<file path="src/rtl/pa_pg_after_timing_adapter.sv">
// Avalon-ST timing adapter: re-times a ready-latency-N source onto a ready-latency-0 sink
// through a small first-word-fall-through FIFO with overflow detection.
module pa_pg_after_timing_adapter #(
  parameter int DATA_W        = 2,
  parameter int DEPTH         = 4,
  parameter int READY_LATENCY = 1,
  parameter int CNT_W         = 16
) (
  input  logic                     clk,
  input  logic                     reset_n,
  input  logic [DATA_W-1:0]        in_data,
  input  logic                     in_valid,
  output logic                     in_ready,
  output logic [DATA_W-1:0]        out_data,
  output logic                     out_valid,
  input  logic                     out_ready,
  output logic [$clog2(DEPTH):0]   fill_level,
  output logic                     overflow,
  output logic [CNT_W-1:0]         drop_count
);

  localparam int PW = $clog2(DEPTH);
  localparam int OW = PW + 1;
  localparam int SW = OW + 2;
  localparam logic [OW-1:0] DEPTH_L = OW'(DEPTH);

  if (DEPTH < 2 || (DEPTH & (DEPTH - 1)) != 0 || READY_LATENCY < 0 ||
      READY_LATENCY > 3 || DEPTH < READY_LATENCY + 1) begin : g_param_check
    $error("pa_pg_after_timing_adapter: illegal DEPTH/READY_LATENCY combination");
  end

  logic [DATA_W-1:0] mem_q [DEPTH];
  logic [PW-1:0]     wr_ptr_q, wr_ptr_d;
  logic [PW-1:0]     rd_ptr_q, rd_ptr_d;
  logic [OW-1:0]     occ_q, occ_d;
  logic              in_ready_q, in_ready_d;
  logic              overflow_q, overflow_d;
  logic [CNT_W-1:0]  drop_cnt_q, drop_cnt_d;
  logic [SW-1:0]     inflight_d;
  logic              push, pop, drop;

  // Grants still able to deliver a beat after this cycle: the grant issued now plus
  // every older grant except the one whose latency window closes this cycle.
  if (READY_LATENCY > 0) begin : g_rhist
    logic [READY_LATENCY-1:0] rhist_q, rhist_d;

    always_comb begin
      rhist_d    = (rhist_q << 1) | READY_LATENCY'(in_ready_q);
      inflight_d = SW'(in_ready_q);
      for (int i = 0; i < READY_LATENCY; i++) begin
        inflight_d = inflight_d + SW'(rhist_q[i]);
      end
      inflight_d = inflight_d - SW'(rhist_q[READY_LATENCY-1]);
    end

    always_ff @(posedge clk) begin
      if (!reset_n) rhist_q <= '0;
      else          rhist_q <= rhist_d;
    end
  end else begin : g_no_rhist
    assign inflight_d = '0;
  end

  // NOTE: every signal written here gets a value before any branch, so no latch is inferred.
  always_comb begin
    pop        = (occ_q != '0) && out_ready;
    push       = in_valid && ((occ_q < DEPTH_L) || pop);
    drop       = in_valid && !push;
    occ_d      = occ_q + OW'(push) - OW'(pop);
    wr_ptr_d   = push ? wr_ptr_q + PW'(1) : wr_ptr_q;
    rd_ptr_d   = pop  ? rd_ptr_q + PW'(1) : rd_ptr_q;
    in_ready_d = (SW'(occ_d) + inflight_d) < SW'(DEPTH);
    overflow_d = overflow_q | drop;
    drop_cnt_d = drop_cnt_q;
    if (drop && (drop_cnt_q != '1)) begin
      drop_cnt_d = drop_cnt_q + CNT_W'(1);
    end
  end

  // NOTE: state flops use non-blocking assignments so all registers update from pre-edge values.
  always_ff @(posedge clk) begin
    if (!reset_n) begin
      wr_ptr_q   <= '0;
      rd_ptr_q   <= '0;
      occ_q      <= '0;
      in_ready_q <= 1'b0;
      overflow_q <= 1'b0;
      drop_cnt_q <= '0;
    end else begin
      wr_ptr_q   <= wr_ptr_d;
      rd_ptr_q   <= rd_ptr_d;
      occ_q      <= occ_d;
      in_ready_q <= in_ready_d;
      overflow_q <= overflow_d;
      drop_cnt_q <= drop_cnt_d;
    end
  end

  // NOTE: payload storage is not reset; occupancy alone decides what is valid.
  always_ff @(posedge clk) begin
    if (push) mem_q[wr_ptr_q] <= in_data;
  end

  assign in_ready   = in_ready_q;
  assign out_data   = mem_q[rd_ptr_q];
  assign out_valid  = (occ_q != '0);
  assign fill_level = occ_q;
  assign overflow   = overflow_q;
  assign drop_count = drop_cnt_q;

endmodule

</file>
<file path="config.mk">
export PLATFORM = ihp-sg13g2
export DESIGN_NAME = pa_pg_after_timing_adapter
export DESIGN_NICKNAME = d
export VERILOG_FILES = /design/src/rtl/pa_pg_after_timing_adapter.sv
export SDC_FILE = /design/constraint.sdc
export NUM_CORES = 1
export LEC_CHECK = 0
export ABC_AREA = 1
export BUFFER_PORTS_ARGS = -buffer_cell sg13g2_buf_4
export CAP_MARGIN = 0
export CORE_UTILIZATION = 45
export DETAILED_ROUTE_END_ITERATION = 8
export PLACE_DENSITY = 0.71
export SETUP_SLACK_MARGIN = 0.2
export SYNTH_ARGS = -nofsm -noshare
export SYNTH_HDL_FRONTEND = slang
export SYNTH_SLANG_ARGS = --single-unit
</file>
<file path="constraint.sdc">
create_clock -name clk -period 4 [get_ports clk]
set_input_delay 0.8 -clock clk [delete_from_list [all_inputs] [get_ports clk]]
set_output_delay 0.8 -clock clk [all_outputs]
set_load 0.05 [all_outputs]
</file>
Word-level counts from Yosys, hierarchy flattened
Memories as Yosys holds them, arrays and structs flattened. A register that Yosys moved wholly into a read port is not among the register bits.
Cells that the tools add are included.
{ "totals": {"out_inout_bits": 24, "word_cells": 31, "memories": 1, "ramBits": 8, "register_bits": 26} }
{ "memory_table": {"columns": ["memory", "depth", "word_bits", "read_ports", "rd_ports_with_merged_regs", "wr", "line", "text"], "rows": [
  ["mem_q", 4, 2, 1, 1, 1, "32", "logic [DATA_W-1:0] mem_q [DEPTH];"]
]} }
{ "op_classes": {"magnitude_cmp": 2, "reduce_logical": 7, "bitwise": 1, "n_mux": 4, "addsub": 8, "eq_ne": 1} }
{ "ops": {"columns": ["operator", "n"], "rows": [
  ["$add A16 B1 Y16 const B", 1],
  ["$ne A16 B16 Y1 const B", 1],
  ["$add A4 B3 Y5", 1],
  ["$lt A5 B3 Y1 const B", 1],
  ["$add A2 B1 Y2 const B", 2],
  ["$logic_and A1 B1 Y1", 4],
  ["$mux W2", 2],
  ["$add A3 B1 Y3", 1],
  ["$lt A3 B3 Y1 const B", 1],
  ["$reduce_bool A3 Y1", 1],
  ["$sub A2 B1 Y3", 1],
  ["$sub A3 B1 Y3", 1],
  ["$add A1 B1 Y2", 1],
  ["$mux W1", 2],
  ["$logic_not A1 Y1", 1],
  ["$logic_or A1 B1 Y1", 1],
  ["$or A1 B1 Y1", 1]
]} }

Depth between registers and ports, before layout
{ "depth": {"ltp_word": 8, "mapped_depth": 12} }

Least setup slack after synthesis
Ideal clock, no wire load.
{ "synth_timing": {"path_kind": "reg2reg", "start": "reg drop_cnt_q[1], in the netlist drop_count[1]", "end": "reg drop_cnt_q[4], in the netlist drop_count[4]", "n_path_buf": 1, "period_less_slack_ns": 1.864, "setup_ns": 0.119, "setup_slack_ns": 2.136, "stages_incl_launch_ff": 13, "t_arrival_ns": 1.745, "cell_sequence": "dfrbpq_1 > nand2_2 > nor3_2 > nand4_1 > nor3_2 > nand4_1 > nor3_2 > nand3_1 > buf_4 > nand2_2 > inv_8 > nor2_2 > nor2_1"} }
{ "synth_via": {"elab_chain_len": 2, "elab_cells_between_ends": 3, "cone_classes": "add/sub: 1; eq/ne: 1; reduce/logical: 1"} }
{ "synth_rtl": {"columns": ["item", "line", "text"], "rows": [
  ["start: declaration", "38", "logic [CNT_W-1:0] drop_cnt_q, drop_cnt_d;"],
  ["start signal: assignment", "95", "drop_cnt_q <= drop_cnt_d;"],
  ["branches (longest 2 deep; another with $add A16 B1 Y16)", null, null]
]} }
Several ways; the timed one is not identified.
A chain may end at the register's enable or synchronous reset.

Worst setup path after layout
{ "layout_timing": {"start": "reg drop_cnt_q[1], in the netlist drop_count[1]", "end": "reg drop_cnt_q[3], in the netlist drop_count[3]"} }
Same word-level chain as after synthesis.

==> impl_metrics.toml <==
[outcome]
outcome = "completed"

[routing]
routed_wl_um = 5300
dr_wl_metal3_um = 2390
wl_metal4_um = 34
detail_route.first_pass.iterations = 4
dr_total_vias = 1479
ant_nets = 0
drt-vias-per-instance = 5.03
drcViolationCount = 0
drt-metal2-wl_um = 2880
dr.first_iter.drc_count = 49
wire_per_inst_um = 18.0

[synth]
synth_area_leaders = "dfrbpq_1 (52%), nand2_1 (7.7%), nand3_1 (5.5%), nor2_1 (5.5%), xnor2_1 (4.8%)"
yosys.area.top_type = "dfrbpq_1"
synth_compound_area_frac = 0.0883
synth_flop_cell = "dfrbpq_1"
synth_top_area_frac = 0.518
synth_xor_area_frac = 0.0527
synth_common_cells = "dfrbpq_1 (35), nand2_1 (35), nor2_1 (25), inv_1 (22), nand3_1 (20)"
synth.avg_cell_area_um2 = 15.4
synthSimpleGateAreaFrac = 0.276
ys_seq_area_frac = 0.518
ys_seq_elements = 35
syn_area_um2 = 3310
synth_comb_area_leader = "simple AND/OR/NAND/NOR gates"
synthMuxAreaShare = 0
ys_types = 25
yosysWarnings = 1
synth_cells = 215

[sta]
maxSlewViolCount = 0
rsz0062_at_grt = "no"
max_freq_ghz = 0.451
skew_ns = 0.00608
timing.final.crit_period_ns = 2.22
max-slew-margin-rel = 0.903
worstMarginPinSlew_ns = 0.243
setup_tns_ns = 0
drv_fanout = 0
period_share = 0.554
finalHoldViolations = 0
setup_viol_count_final = 0

[setup_path]
crit_path_start_kind = "flop"
endpoint_kind = "flop"
critical_path_required_ns = 4.12
cp_max_fo = 7
cp.arrival_ns = 2.33
critPathKind = "flop to flop"

[clock_tree]
cts_tree = "done"
post_cts_resized = 0
hold_buffers = 0
path_clk_slew_ns = 0.04
cts_buffer_depth = 2
clk_latency_ns = 0.23
h-tree-depth = 3
numCtsBuffers = 9
cts_setup_buffers = 0
cts.sinks = 35
root_buffer = "buf_4"

[layout]
syn2layout_area_growth_pct = 24.7
nets = 297
final_cells = 294
post-route-util = 0.580
diodes = 0
drive_gt1_frac = 0.187

[global_route]
grt_pass1_vias = 1454
grt.total_usage = 0.0550
antenna_found_initial = 0
grt_max_degree = 9
grt_first_pass_wirelength_um = 8600
grt_overflow = 0

[place]
post-dp-hpwl_um = 4240
gp_congestion = 0.486
io_buffers = 29
dp_cells = 280

[floorplanning]
die_area_um2 = 14600
rows = 22
dieHeight_um = 121
dieWidth_um = 121
core-area_um2 = 7110
boundaryPins = 30
nWellTaps = 0
start_util = 0.466

[power]
ir_worst_vdd_v = 0.00207
powerDensity_nw_per_um2 = 256
leakage_nw = 202

[worst_hold_path]
hold_class = "flop to flop"

[run]
cap_violations = 0
-- cells by family (layout without fill, tap and decap cells) --
group / Yosys count / count (layout)
and+or+nand+nor: 107 / 107
DFF: 35 / 35
AOI/OAI and AO/OA: 31 / 31
buffers and inverters: 29 / 74
xor gates and xnor gates: 12 / 12
other: 1 / 35
-- worst paths after layout --
check | to | startpoint | cells after the start | slack [ns]
setup / recovery | drop_count[3] | drop_count[1] | 12 | 1.78
hold / removal | mem_q[1][0] | mem_q[1][0] | 2 | 0.29
setup reg to reg | drop_count[3] | drop_count[1] | 12 | 1.78
hold reg to reg | mem_q[1][0] | mem_q[1][0] | 2 | 0.29
-- critical path, stage by stage (launching register included) --
cell and delay (ns):
dfrbpq_1 0.24, nand2_2 0.10, nor3_2 0.16, nand4_1 0.24, nor3_2 0.19, nand4_1 0.24
nor3_2 0.16, nand3_1 0.26, nand2_2 0.19, inv_8 0.05, buf_1 0.15, nor2_2 0.07
nor2_1 0.05
-- routing by layer --
| metal | GRT usage | share of wire | vias up |
|---|---|---|---|
| Metal1 | - | - | 842 |
| Metal2 | 0.141 | 0.54 | 621 |
| Metal3 | 0.0857 | 0.45 | 16 |
| Metal4 | 0 | 0.0064 | 0 |
| Metal5 | 0 | 0 | - |
-- registers in the layout, summed over array words and instances, names as in the netlist, named ones only --
name / cells
drop_count: 16
mem_q: 8
fill_level: 3
rd_ptr_q: 2
wr_ptr_q: 2
in_ready: 1
overflow: 1
-- cell usage in the layout, fill, tap and decap left out, drive strengths merged --
cell    count
nand3      20
a21oi      13
xor2        1
nor2b       1
a22oi       3
xnor2      11
o21ai      14
tiehi      35
nor3        9
buf        45
nand2      37
dfrbpq     35
nand4       2
and2        1
a221oi      1
nand2b      3
nor2       34
inv        29
-- area by class of cell --
class	count	area, um2
clock inverters	5	27.2
multi-input cells	150	1380
repair buffers	36	472
tie cells	35	254
fillers	412	2980
flip-flops and latches	35	1710
inverters	24	145
clock buffers	9	131
-- report_power, final --
| group | switching [mW] | total [mW] | internal, mW |
|---|---|---|---|
| registers | 0.0321 | 0.608 | 0.576 |
| logic | 0.179 | 0.279 | 0.100 |
| clock network | 0.0825 | 0.169 | 0.0860 |
-- per-stage QoR --
| step | total power, mW | area [um2] | setup slack, ns | hold WS [ns] |
|---|---|---|---|---|
| 6_report | 1.06 | 4120 | 1.78 | 0.292 |
| 2_1_floorplan | 0.800 | 3550 | 2.14 | 0.268 |
| 3_3_place_gp | 0.891 | 3970 | 1.91 | 0.282 |
| 4_1_cts | 1.06 | 4120 | 1.78 | 0.293 |
| 5_1_grt | 1.11 | 4120 | 1.53 | 0.308 |
| 3_5_place_dp | 0.895 | 3970 | 1.79 | 0.283 |
Note: power is estimated with default switching activity, not from simulation.
